### config.mk
export PLATFORM = asap7
export DESIGN_NAME = ym_mol_mor_accum
export DESIGN_NICKNAME = d
export VERILOG_FILES = /design/src/rtl/ym_mol_mor_accum.sv
export SDC_FILE = /design/constraint.sdc
export NUM_CORES = 1
export LEC_CHECK = 0
export ABC_AREA = 1
export BUFFER_PORTS_ARGS = -buffer_cell BUFx2_ASAP7_75t_R
export CORE_MARGIN = 0.75
export CORE_UTILIZATION = 55
export CORNER = TC
export DETAILED_ROUTE_END_ITERATION = 7
export GPL_TIMING_DRIVEN = 0
export PLACE_DENSITY = 0.75
export SLEW_MARGIN = 5
export SYNTH_ARGS = -nofsm -noshare
export SYNTH_HDL_FRONTEND = slang
export SYNTH_SLANG_ARGS = --single-unit
### constraint.sdc
# times in ps, capacitances in fF
create_clock -name MCLK -period 300 [get_ports MCLK]
set_input_delay 45 -clock MCLK [delete_from_list [all_inputs] [get_ports MCLK]]
set_output_delay 45 -clock MCLK [all_outputs]
set_load 1 [all_outputs]
### src/rtl/ym_mol_mor_accum.sv
// Frame mixer for panned channel slots: sums CH_COUNT slots into one stereo
// sample, fits it to OUT_WIDTH and queues it in a show-ahead valid/ready FIFO.
module ym_mol_mor_accum #(
  parameter int CH_COUNT   = 6,
  parameter int IN_WIDTH   = 9,
  parameter int OUT_WIDTH  = 12,
  parameter int SATURATE   = 1,
  parameter int FIFO_DEPTH = 4
) (
  input  logic                 MCLK,
  input  logic                 IC,
  input  logic                 ch_strobe,
  input  logic                 frame_sync,
  input  logic [IN_WIDTH-1:0]  ch_out,
  input  logic [1:0]           ch_pan,
  output logic [OUT_WIDTH-1:0] sample_l,
  output logic [OUT_WIDTH-1:0] sample_r,
  output logic                 sample_valid,
  input  logic                 sample_ready,
  output logic                 frame_err,
  output logic                 ovf,
  input  logic                 clr_ovf
);
  localparam int ACC_W = IN_WIDTH + $clog2(CH_COUNT) + 1;
  localparam int CNT_W = $clog2(CH_COUNT + 1);
  localparam int PTR_W = $clog2(FIFO_DEPTH);
  localparam int FC_W  = $clog2(FIFO_DEPTH + 1);
  localparam logic [CNT_W-1:0] CNT_LAST = CNT_W'(CH_COUNT);

  typedef enum logic [1:0] {S_IDLE, S_ACCUM, S_PUSH} state_e;
  typedef struct packed {
    logic [OUT_WIDTH-1:0] l;
    logic [OUT_WIDTH-1:0] r;
  } stereo_t;

  // A single-slot frame is complete as soon as it starts.
  localparam state_e S_START = (CH_COUNT == 1) ? S_PUSH : S_ACCUM;

  state_e                  state_q, state_d;
  logic signed [ACC_W-1:0] acc_l_q, acc_l_d, acc_r_q, acc_r_d, con_l, con_r;
  logic [CNT_W-1:0]        cnt_q, cnt_d;
  logic                    frame_err_q, frame_err_d, ovf_q, ovf_d;
  logic                    push, start, cont;
  logic signed [IN_WIDTH-1:0] ch_s;

  assign start = ch_strobe & frame_sync;
  assign cont  = ch_strobe & ~frame_sync;
  assign ch_s  = {~ch_out[IN_WIDTH-1], ch_out[IN_WIDTH-2:0]};
  assign con_l = ch_pan[1] ? ACC_W'(ch_s) : '0;
  assign con_r = ch_pan[0] ? ACC_W'(ch_s) : '0;

  always_ff @(posedge MCLK or negedge IC) begin
    if (!IC) state_q <= S_IDLE;
    else     state_q <= state_d;
  end

  always_comb begin
    state_d = state_q;
    case (state_q)
      S_IDLE:  if (start) state_d = S_START;
      S_ACCUM: if (start) state_d = S_ACCUM;
               else if (cont && (cnt_q + CNT_W'(1)) == CNT_LAST) state_d = S_PUSH;
      S_PUSH:  state_d = start ? S_START : S_IDLE;
      default: state_d = S_IDLE;
    endcase
  end

  always_comb begin
    acc_l_d     = acc_l_q;
    acc_r_d     = acc_r_q;
    cnt_d       = cnt_q;
    frame_err_d = 1'b0;
    push        = 1'b0;
    case (state_q)
      S_IDLE: if (start) begin
        acc_l_d = con_l; acc_r_d = con_r; cnt_d = CNT_W'(1);
      end
      S_ACCUM: if (start) begin
        acc_l_d = con_l; acc_r_d = con_r; cnt_d = CNT_W'(1); frame_err_d = 1'b1;
      end else if (cont) begin
        acc_l_d = acc_l_q + con_l; acc_r_d = acc_r_q + con_r; cnt_d = cnt_q + CNT_W'(1);
      end
      S_PUSH: begin
        push = 1'b1;
        if (start) begin
          acc_l_d = con_l; acc_r_d = con_r; cnt_d = CNT_W'(1);
        end else if (cont) frame_err_d = 1'b1;
      end
      default: ;
    endcase
  end

  always_ff @(posedge MCLK or negedge IC) begin
    if (!IC) begin
      acc_l_q <= '0; acc_r_q <= '0; cnt_q <= '0; frame_err_q <= 1'b0;
    end else begin
      acc_l_q <= acc_l_d; acc_r_q <= acc_r_d; cnt_q <= cnt_d; frame_err_q <= frame_err_d;
    end
  end

  // Fit the sums to OUT_WIDTH: clamp or wrap when narrower, sign-extend otherwise.
  logic [OUT_WIDTH-1:0] res_l, res_r;
  if (ACC_W > OUT_WIDTH) begin : g_narrow
    localparam logic signed [ACC_W-1:0] OMAX = {{(ACC_W-OUT_WIDTH+1){1'b0}}, {(OUT_WIDTH-1){1'b1}}};
    localparam logic signed [ACC_W-1:0] OMIN = ~OMAX;
    function automatic logic [OUT_WIDTH-1:0] fit(input logic signed [ACC_W-1:0] a);
      if (SATURATE != 0 && a > OMAX) return OMAX[OUT_WIDTH-1:0];
      if (SATURATE != 0 && a < OMIN) return OMIN[OUT_WIDTH-1:0];
      return a[OUT_WIDTH-1:0];
    endfunction
    assign res_l = fit(acc_l_q);
    assign res_r = fit(acc_r_q);
  end else begin : g_wide
    assign res_l = OUT_WIDTH'(acc_l_q);
    assign res_r = OUT_WIDTH'(acc_r_q);
  end

  stereo_t          mem_q [FIFO_DEPTH];
  stereo_t          head;
  logic [PTR_W-1:0] wr_ptr_q, wr_ptr_d, rd_ptr_q, rd_ptr_d;
  logic [FC_W-1:0]  fcnt_q, fcnt_d;
  logic             full, pop, wr, drop;

  function automatic logic [PTR_W-1:0] nxt(input logic [PTR_W-1:0] p);
    return (p == PTR_W'(FIFO_DEPTH - 1)) ? '0 : p + PTR_W'(1);
  endfunction

  always_comb begin
    full     = (fcnt_q == FC_W'(FIFO_DEPTH));
    pop      = sample_valid & sample_ready;
    wr       = push & (~full | pop);
    drop     = push & full & ~pop;
    wr_ptr_d = wr  ? nxt(wr_ptr_q) : wr_ptr_q;
    rd_ptr_d = pop ? nxt(rd_ptr_q) : rd_ptr_q;
    fcnt_d   = fcnt_q;
    if (wr && !pop)      fcnt_d = fcnt_q + FC_W'(1);
    else if (!wr && pop) fcnt_d = fcnt_q - FC_W'(1);
    // A fresh drop outranks a clear arriving in the same cycle.
    ovf_d    = (ovf_q & ~clr_ovf) | drop;
  end

  always_ff @(posedge MCLK or negedge IC) begin
    if (!IC) begin
      for (int i = 0; i < FIFO_DEPTH; i++) mem_q[i] <= '0;
      wr_ptr_q <= '0; rd_ptr_q <= '0; fcnt_q <= '0; ovf_q <= 1'b0;
    end else begin
      if (wr) mem_q[wr_ptr_q] <= '{l: res_l, r: res_r};
      wr_ptr_q <= wr_ptr_d; rd_ptr_q <= rd_ptr_d; fcnt_q <= fcnt_d; ovf_q <= ovf_d;
    end
  end

  assign head         = mem_q[rd_ptr_q];
  assign sample_valid = (fcnt_q != '0);
  assign sample_l     = sample_valid ? head.l : '0;
  assign sample_r     = sample_valid ? head.r : '0;
  assign frame_err    = frame_err_q;
  assign ovf          = ovf_q;
endmodule
==> run summary, run 1 <==
Routability-driven placement finished with a final weighted congestion of 0.543. Path type of the worst min-delay path: input pin to register. The deepest level of the CTS H-tree was 4; the power density normalized to cell area was 16800 nW/µm². The worst relative slew slack was 65.0%; the die width was 16.9 µm. For the count of pins over their slew limit, the log shows 0.

The worst hold path passes through 4 cells. Across the VDD grid, the largest voltage drop is 6.54 mV. Counting flops and latches in the post-synthesis netlist gives 136.

The later pin in the worst-skew pair is clocked with a latency of 85 ps. TritonCTS built the clock tree. The measured slew at the worst slew-check pin is 112 ps, and the mean number of vias per cell is 6.88. The final critical delay including setup and external delays is 333 ps. The HPWL after detailed placement is 1960 µm. Summing every instance area after synthesis gives 130 µm². The synthesis-to-layout area growth came out at 21.2%. The post-route fraction of the period consumed by the critical path came out at 111%. The number of placed cells counting well taps is 1267, and the post-place setup slack is -21.6 ps. The root buffer cell chosen for the clock tree is BUFx4. The DRC marker count from the first detailed-route iteration is 115, and the clock-pin transition on the worst setup and hold timing paths is 16 ps. The final route contains 9262 vias. The flow ran to the end, but the final reports show violations.

Buffers inserted during clock tree synthesis total 17. For this block, the routed nets add up to 2690 µm of wire. The design area is 158 µm². The synthesized-area fraction occupied by xor and xnor cells was 5.95%. For the area enclosed by the die boundary, the log shows 285 µm².

The top cell types in the final layout, fill and taps aside, are 216 x AO21x1, 136 x DFFASRHQNx1, 136 x TIEHIx1. For the count of fill cells added during filler insertion, the log shows 1228. Global routing finished with a remaining overflow of 0.

The cell count along the critical path is 7. The logs give 0 for the number of max-capacitance violations reported and 288 ps for the data arrival time at the worst-slack endpoint. At the worst endpoint, the required time is 255 ps.

On the worst path, the slowest cell contributes a delay of 62 ps. The final reports fail on negative setup slack. After technology mapping, the gate count stands at 975. For the top-level port count, the log shows 44. The pin count of the biggest net entering global routing is 52. For the post-synthesis sequential area ratio, the log shows 39.6%. The first global-routing pass estimated 4220 µm of wire. For the overall track demand over capacity in global routing, the log shows 11.6%. Walking the worst path, the cells encountered are BUFx6f, BUFx6f, BUFx6f, AO21x1, AO21x1, AOI21x1, BUFx3.

In this run the static leakage power is 0.128 µW. The number of global-route vias before repair was 8349; the smallest setup slack after layout was -33.4 ps. The critical path launch point type was a register. Dividing the detail-routed wire length by the instance count gives 2.00 µm. For this run, the top clock speed supported by timing is 3.00 GHz.

The synthesized netlist contains 30 unique library cells. Of the cells placed in the final design, the portion with a size suffix greater than 1 is 26.8%. For the placement row count, the log shows 56. Summing the areas of all compound-gate instances in the mapped netlist gives 27.9% of the synthesized area. The tools report the post-detailed-route DRC marker count as 0. The most frequent cell on the critical path was BUFx6f.

The top cell family by delay on the critical path is buffers and inverters. Cell area after placement: 144 µm². The buffers plus inverters on the worst setup path is 4.

The final cell count without fillers was 1347; the standard cell core area was 232 µm². Setup repair after global routing could not meet its margin everywhere. Input and output buffers added on the ports amount to 43. The internal power of the cells totals 1640 µW. The initial utilization of the core area, before any placement, comes to 56.2%.

The height of the die is 16.9 µm, and the net switching power is 1030 µW. The commonest non-fill, non-tap cell in the layout is AO21x1. The adder-cell share of the synthesized area is 0%, and the switching share of total power is 38.5%. The number of nets with antenna violations after routing was 0; the clock network fraction of design power was 20.5%. The number of antenna diodes in the final layout is 0. For the first-pass iteration count of the detailed router, the log shows 4. The mean post-synth cell area is 0.134 µm², and the area share of and/or/nand/nor cells after synthesis is 19.4%. Worst-case clock buffer depth: 2.

The worst setup path is of the register to primary output kind. The number of synthesis warnings is 1, and the proportion of power drawn by flip-flops and latches is 26.7%. The largest fanout of any net on the critical path is 5.

By area, the combinational part of the netlist is dominated by compound AO/OA/AOI/OAI gates. The combinational cell fraction of total power was 52.8%; the path depth of the worst reg2reg path was 12. The worst-path cell with the longest stage delay is DFFASRHQNx1.

The nature of the critical path endpoint is a primary output. The sink count of the clock tree was 136. For the number of nets in the layout, the log shows 1239. The worst clock skew on the final layout was 6.23 ps. The tools report the final hold violation count as 0.

Setup violations remaining at the end of the flow were counted as 34.
repair_timing:
action | 4_1_cts | 5_1_grt
endpoints found under the hold margin | 43 | 0
pin swaps | 3 | 5
setup endpoints to repair | 136 | 135
cloned | 7 | 6
setup buffers | 10 | 20
gates resized for setup | 90 | 66
hold buffers | 6 | 0
cells by family (layout without fill, tap and decap cells):
logic type	Yosys count	after routing
buffers and inverters	153	278
other	1	136
and+or+nand+nor	271	271
AOI/OAI and AO/OA	366	366
xor gates and xnor gates	48	48
DFF	136	136
path summary, 6_finish.rpt:
path                                  start     endpoint  slack (ps)
worst min register to register          ovf          ovf          67
worst min-delay path              ch_strobe    frame_err           2
max in group asynchronous                IC  rd_ptr_q[1]         186
min in group asynchronous                IC   acc_r_q[5]           4
worst max-delay path            rd_ptr_q[0]  sample_l[4]         -33
worst max register to register    fcnt_q[0]    mem_q[43]          -2
cell usage after synthesis:
library cell  number  area, µm²
NOR3x1             4      0.642
OAI21x1           33       3.85
AOI21x1           67       7.81
NAND3x1            3      0.481
TIEHIx1            1     0.0437
NOR2x1           153       13.4
NAND2x2           16       2.33
XNOR2x2            4      0.642
AND5x1             1      0.117
BUFx12f            2      0.525
AO22x1             3      0.394
OA21x2            33       3.37
BUFx6f             9       1.31
BUFx3              5      0.437
XOR2x1             4      0.700
DFFASRHQNx1      136       51.6
AO21x1           216       18.9
AOI22x1            2      0.292
NAND2x1           55       4.81
AO32x1             1      0.117
OAI22x1           11       1.60
XOR2x2            40       6.42
INVx1             97       4.24
OR3x1              3      0.262
AND2x4             1      0.146
BUFx2             38       2.77
AND3x1             7      0.612
AND2x2            26       2.27
OR2x2              2      0.175
INVx2              2      0.117
through the flow:
| step | hold WS, ps | util, % | TNS, ps | total power (µW) |
|---|---|---|---|---|
| finish | 1.88 | 68.1 | -756 | 2660 |
| global route | 0.939 | 68.1 | -1186 | 2750 |
| CTS | 0.768 | 66.0 | -1005 | 2560 |
| detailed placement | 67.2 | 61.9 | -1035 | 1940 |
| global placement | 66.5 | 61.5 | -1052 | 1920 |
| floorplan | 23.8 | - | 0 | 1700 |
sequential cells by signal (all words and copies together), names as in the netlist:
name       flops
ovf            1
rd_ptr_q       2
fcnt_q         3
cnt_q          3
wr_ptr_q       2
acc_l_q       13
frame_err      1
acc_r_q       13
state_q        2
mem_q         96
power groups by stage:
stage	registers, µW	logic, µW	clock network, µW
floorplan	713	990	0
global placement	726	1200	0
detailed placement	724	1210	0
CTS	713	1310	545
global route	717	1470	563
finish	711	1410	544
cell type report:
| type | instances | area [µm²] | area share, % |
|---|---|---|---|
| buffer | 54 | 7.33 | 4.64 |
| clock buffer | 21 | 4.16 | 2.63 |
| clock inverter | 11 | 1.05 | 0.665 |
| inverter | 99 | 4.58 | 2.90 |
| multi-input combinational | 685 | 70.8 | 44.8 |
| sequential | 136 | 51.6 | 32.6 |
| tap | 112 | 3.27 | 2.07 |
| tie | 136 | 5.95 | 3.77 |
| timing repair buffer | 93 | 9.33 | 5.91 |
per-layer routing:
| layer | wire length, µm | part of all wire, % | vias to the layer above | global-route usage [%] |
|---|---|---|---|---|
| M7 | 0 | 0 | - | 0 |
| M2 | 1030 | 38 | 5151 | 29.2 |
| M4 | 240 | 8.9 | 49 | 1.95 |
| M5 | 38 | 1.4 | 0 | 2.10 |
| M3 | 1380 | 51 | 524 | 23.7 |
| M6 | 0 | 0 | 0 | 0 |
| M1 | - | - | 3538 | - |
tightest hold or removal path, cell delays in order:
cell and delay, ps:
BUFx2 17, INVx1 8, NOR2x1 9, AO22x1 20
Note: power is estimated with default switching activity, not from simulation.
==> run 2: changes to the inputs <==
--- a/config.mk
+++ b/config.mk
@@ -12,6 +12,7 @@
 export CORNER = TC
 export DETAILED_ROUTE_END_ITERATION = 7
 export GPL_TIMING_DRIVEN = 0
+export MAX_ROUTING_LAYER = M5
 export PLACE_DENSITY = 0.75
 export SLEW_MARGIN = 5
 export SYNTH_ARGS = -nofsm -noshare
==> run 2 against run 1 <==
  * Power hardly changed
  * Combinational power hardly changed
  * Die area stayed put
  * Cell count is 0.15% higher
  * Setup slack better by 0.62 ps
  * Register-to-register slack worse by 2 ps
  * Core utilization is 0.16 points higher
  * Sequential power hardly changed
  * Maximum frequency is 0.19% higher
  * Global-route usage is 3.6 points higher
  * The run still ends with negative setup slack unresolved
  * Critical path depth stayed put
==> run summary, run 2 (synthesis gave the netlist of run 1 again) <==
The largest registers in the layout are mem_q x96, acc_l_q x13, acc_r_q x13. The largest individual stage delay along the critical path comes from the cell DFFASRHQNx1. The height of the die was 16.9 µm. The final critical delay including setup and external delays is 333 ps, and the first-pass iteration count of the detailed router is 4. In the detailed route, the total length drawn on M3 is 1380 µm. Highest signal layer in the routed design: M5. The register bank with the most flops is mem_q.

The critical path is of the register to primary output type. The sink count of the clock tree was 136; the post-route fraction of the period consumed by the critical path was 111%. The critical path launch point type was a register. In the routed design, unresolved DRC markers number 0. The worst hold path belongs to the class input pin to register.

The filler cells instantiated in the layout total 1227. In this run, CTS created clock tree buffers numbering 17. The logs give 56.2% for the effective utilization at floorplan and 0 for the number of nets with antenna violations after routing. Buffers placed on the I/O ports in this run total 43.

Top cell family by delay on the critical path: buffers and inverters. The run gives 232 µm² as the standard cell core area. The run gives 64.5% as the worst relative slew slack. The top cell types in the final layout, fill and taps aside, are 216 x AO21x1, 136 x DFFASRHQNx1, 136 x TIEHIx1. The flow ran to the end, but the final reports show violations. Clock-pin slew was measured on the worst setup and hold paths at 16 ps.

The worst-case IR drop observed on VDD is 7.43 mV. The logs give 1960 µm for the half-perimeter wire length after placement and 0.129 µW for the static leakage. In this run the count of I/O pins placed on the die edge is 44. Worst clock skew on the final layout: 6.07 ps. For the smallest setup slack after layout, the log shows -32.8 ps. Setup violations remaining at the end of the flow were counted as 37. The count of vias placed by the detailed router was 9351; the buffers plus inverters on the worst setup path was 4. The number of nets in the layout came out at 1241. After detailed routing, the average wire length per cell comes to 2.00 µm.

The first global-routing pass estimated 4220 µm of wire. The tools report the nature of the critical path endpoint as a primary output. The die covers 285 µm². The total overflow left after global routing is 0. Cells with a size suffix above 1 make up 26.9% of the layout. The delay of the slowest critical-path stage came out at 60 ps. Setup repair after global routing could not meet its margin everywhere.

Largest fanout of any net on the critical path: 7. The floorplan step set the die width to 16.9 µm. Leaving out fill and tap cells, the most frequent cell in the layout is AO21x1.

The final design utilization was 68.3%. Clock root buffer master: BUFx4. The DRC marker count from the first detailed-route iteration is 143. Routability-driven placement finished with a final weighted congestion of 0.578. For the pin count of the biggest net entering global routing, the log shows 52. The routed length on M2 is 1040 µm.

For the data required time of the worst path, the log shows 255 ps. The signal on the critical path passes through BUFx6f, INVx6, BUFx6f, AO21x1, AO21x1, AOI21x1, BUFx3. The mean number of vias per cell was 6.93; the synthesis-to-layout area growth was 21.5%. The number of global-route vias before repair is 8327. The number of flip-flops in the largest register is 96, and the worst-case clock buffer depth is 2. Clock latency on the worst-skew pair: 84 ps. Wires add up to 2700 µm.

The final reports fail on negative setup slack. In the detailed route, the total length drawn on M4 is 236 µm. The count of pins over their slew limit is 0, and the antenna diode count is 0.

The logs give 0 for the final hold violation count and 56 for the placement row count. CTS built an H-tree with a depth of 4. Derived from the worst setup path, the maximum achievable clock frequency is 3.00 GHz. The overall track demand over capacity in global routing is 15.2%, and the power density normalized to cell area is 16800 nW/µm². For the pin with the worst max-slew slack, the measured transition is 113 ps.

The number of max-capacitance violations reported was 0; the worst hold slack after final layout was 10.5 ps. TritonCTS built the clock tree. The data arrival time at the worst-slack endpoint is 288 ps.
==> run 2: what timing repair did <==
item,in CTS,in global routing
gates cloned,7,6
pin swaps,3,9
setup buffers,10,20
hold endpoints to repair,43,4
resized for setup,90,72
hold buffers,6,2
setup endpoints to repair,136,136
==> run 2: worst paths after layout <==
kind                               end   startpoint  slack, ps  depth (start not counted)
setup reg to reg             mem_q[43]    fcnt_q[1]         -4                         12
min in group asynchronous   acc_r_q[5]           IC         20                          4
setup / recovery           sample_r[4]  rd_ptr_q[1]        -33                          7
hold / removal               frame_err   frame_sync         11                          4
hold reg to reg                    ovf          ovf         68                          2
max in group asynchronous    mem_q[50]           IC        171                          5
==> run 2: worst min-delay path: stages <==
cell and delay [ps]:
BUFx2 13, BUFx2 18, NOR2x1 12, AO22x1 20
==> run 2: layout make-up <==
type	count	area, µm²	share of cell area (%)
clock inverter	11	1.05	0.663
clock buffer	21	4.16	2.62
timing repair buffer	95	9.46	5.98
inverter	99	4.58	2.89
multi-input combinational	685	70.8	44.7
sequential	136	51.6	32.6
tap	112	3.27	2.06
buffer	54	7.57	4.78
tie	136	5.95	3.76
==> run 2: metrics by stage <==
step,setup slack (ps),total power (µW),cell area (µm²),instances,setup TNS [ps]
floorplan,11.2,1700,136,1110,0
global placement,-24.9,1920,143,1265,-1060
detailed placement,-21.7,1940,144,1267,-1042
CTS,-42.2,2560,153,1322,-1009
global route,-43.3,2750,158,1349,-1173
finish,-32.8,2660,158,1349,-754
==> run 2: report_power, final <==
group / internal (µW) / leakage [µW] / switching [µW] / total (µW)
registers: 624 / 0.0268 / 86.6 / 711
logic: 707 / 0.0950 / 700 / 1410
clock network: 305 / 0.00747 / 239 / 544
==> run 2: per-layer routing <==
metal,vias up,track usage [%]
M5,0,2.01
M4,47,2.04
M3,524,23.6
M1,3543,-
M2,5237,29.4
M6,0,-
M7,-,-
==> run 3: changes to the inputs <==
--- a/config.mk
+++ b/config.mk
@@ -6,7 +6,7 @@
 export NUM_CORES = 1
 export LEC_CHECK = 0
 export ABC_AREA = 1
-export BUFFER_PORTS_ARGS = -buffer_cell BUFx2_ASAP7_75t_R
+export BUFFER_PORTS_ARGS = -buffer_cell BUFx3_ASAP7_75t_R
 export CORE_MARGIN = 0.75
 export CORE_UTILIZATION = 55
 export CORNER = TC
==> run 3 against run 2 <==
  * The run still ends with negative setup slack unresolved
  * Sequential share of layout area increased by 0.25 points
  * Clock-buffer cell count increased by 1
  * Register-to-register slack got worse by 3 ps
  * Power decreased by 1.3%
  * Clock power increased by 0.9%
  * Combinational power decreased by 3%
  * Wire length about the same
==> run summary, run 3 (synthesis gave the netlist of run 1 again) <==
In this run, CTS created clock tree buffers numbering 17. At the worst endpoint, the required time is 255 ps. The first global-routing pass estimated 4260 µm of wire.

The initialized floorplan defines 56 standard-cell rows. The path type of the worst min-delay path is input pin to register. Pin count of the biggest net entering global routing: 51. The overall track demand over capacity in global routing is 15.2%, and the area of the multi-input gates is 70.2 µm². The commonest non-fill, non-tap cell in the layout was AO21x1. From bottom edge to top edge, the die measures 16.9 µm.

After detailed routing, the M3 layer carries 1400 µm of wire. The analysis attributes to cell leakage a power of 0.126 µW. In the final routing, the length of wire on M2 measures 1010 µm. The run finished, with violations left.

The tools report the number of placed cells counting well taps as 1268. The tools report the number of global-route vias before repair as 8452. At the later pin of the worst-skew pair, clock insertion delay measures 87 ps. Data arrives at the worst endpoint at 298 ps. For this run the aggregate overflow at the end of global routing stands at 0. The number of antenna diodes in the final layout is 0. The power density normalized to cell area is 16700 nW/µm². The logs give 0 for the final hold violation count and 48 for the number of failing setup endpoints in the final timing report. The synthesis-to-layout area growth came out at 20.5%. Mean number of vias per cell: 6.90. The critical path launch point type was a register. For this configuration, the core starts out at a cell density of 56.2%.

The logs give 0 for the post-detailed-route DRC marker count and 2 for the worst-case clock buffer depth. The clock-pin transition on the worst setup and hold timing paths was 16 ps. In this run the critical register-to-register path is launched from fcnt_q[1]. Fill cells in the final layout number 1291. The type of the worst setup path is register to primary output. In this run the clock root is driven by a BUFx4. The worst setup path is captured at a primary output. The clock tree synthesis step divided the H-tree into 4 levels. The register with the most flip-flops in the final layout is mem_q.

The worst clock skew on the final layout is 9.62 ps. The checks that failed: negative setup slack. Clock tree synthesis found a total of 136 sinks.

The number of nets in the layout came out at 1237. Excluding fillers, the count of instances in the completed layout stands at 1345. For the smallest setup slack after layout, the log shows -42.6 ps.

The fraction of layout instances using a drive strength above 1 works out to 25.8%. Counting I/O delays and the setup requirement, the final critical path takes 343 ps. The DRC marker count from the first detailed-route iteration was 168. The run gives 0 as the number of nets with antenna violations after routing. The port buffer count was 43.

The die covers 285 µm². For this design the top-level I/O count stands at 44. In the layout the commonest cells are 216 x AO21x1, 144 x NOR2x1, 136 x DFFASRHQNx1, 136 x TIEHIx1, 92 x INVx1. TritonCTS built the clock tree.

The first TritonRoute pass finished after 4 iterations. The logs give 251 µm for the wire length on M4 and 74.8% for the worst relative slew slack. The number of flip-flops in the largest register works out to 96. The largest fanout of any net on the critical path works out to 10. At the end of routability-driven placement, the weighted congestion stood at 0.579. For the count of pins over their slew limit, the log shows 0. In the final layout, the registers with the most flip-flops are mem_q x96, acc_l_q x13, acc_r_q x13. Die width: 16.9 µm. IR analysis of the VDD net gives a maximum drop of 6.99 mV. Detailed placement ended at an HPWL of 1980 µm.

The origin of the worst min-delay path was ch_strobe. The run gives 9277 as the count of vias placed by the detailed router. Static timing analysis puts the maximum clock frequency at 2.92 GHz. The floorplan step defined a core boundary enclosing 232 µm².

The area occupied by registers is 51.6 µm², and the post-place setup slack is -26.2 ps. Summed over all layers, the routed wires come to 2690 µm. The final critical path takes up 114% of the cycle.

Setup repair after global routing could not meet its margin everywhere. The wire length per cell is 2.00 µm. At the pin with the least slew margin, the transition time is 80.7 ps. Launching element of the worst setup path: rd_ptr_q[0]. The tool flagged a number of max-cap violations equal to 0.
## run 3: routing by layer
metal  part of all wire, %  vias to the layer above  track usage [%]
M1                       -                     3537                -
M2                      37                     5178             28.6
M3                      52                      522             24.6
M4                     9.3                       40             1.81
M5                     1.4                        0             1.95
M6                       0                        0                -
M7                       0                        -                -
## run 3: timing repair
action                                  CTS  global route
pin swaps                                 4             5
cloned                                    9             4
setup buffers                            10            16
hold endpoints to repair                 50             0
hold buffers                              6             0
endpoints found under the setup margin  141           121
resized for setup                        75            22
## run 3: path summary, 6_finish.rpt
path | end | slack (ps) | depth (start not counted)
worst min register to register | acc_r_q[2] | 67 | 1
worst max register to register | mem_q[41] | -6 | 11
worst max-delay path | sample_l[4] | -43 | 6
worst min-delay path | frame_err | 3 | 3
min in group asynchronous | acc_l_q[8] | 13 | 4
max in group asynchronous | mem_q[33] | 204 | 5
## run 3: final cells by class
class	count	share of cell area (%)
tie	136	3.79
timing repair buffer	91	5.94
clock inverter	10	0.761
inverter	99	2.84
buffer	54	4.41
multi-input combinational	685	44.7
tap	112	2.08
sequential	136	32.8
clock buffer	22	2.71
## run 3: worst max-delay path, cell delays in order (launching register included)
cell and delay, ps:
DFFASRHQNx1 74, INVx2 25, BUFx6f 27, AO21x1 24, AO21x1 24, AOI21x1 15, BUFx3 20
## run 3: per-stage QoR
step / utilization (%) / cell area (µm²) / TNS, ps / power, µW / hold WS [ps]
2_1_floorplan: - / 136 / 0 / 1700 / 23.8
5_1_grt: 67.8 / 157 / -1517 / 2710 / -0.133
3_3_place_gp: 61.8 / 143 / -1103 / 1960 / 66.7
6_report: 67.8 / 157 / -1000 / 2630 / 2.60
3_5_place_dp: 62.3 / 144 / -1272 / 1970 / 66.8
4_1_cts: 66.5 / 154 / -1036 / 2580 / 3.40
## run 3: where the power goes
part	internal [µW]	switching, µW	leakage [µW]	total, µW
sequential	624	85.4	0.0268	709
combinational	680	688	0.0921	1370
clock	311	238	0.00754	549
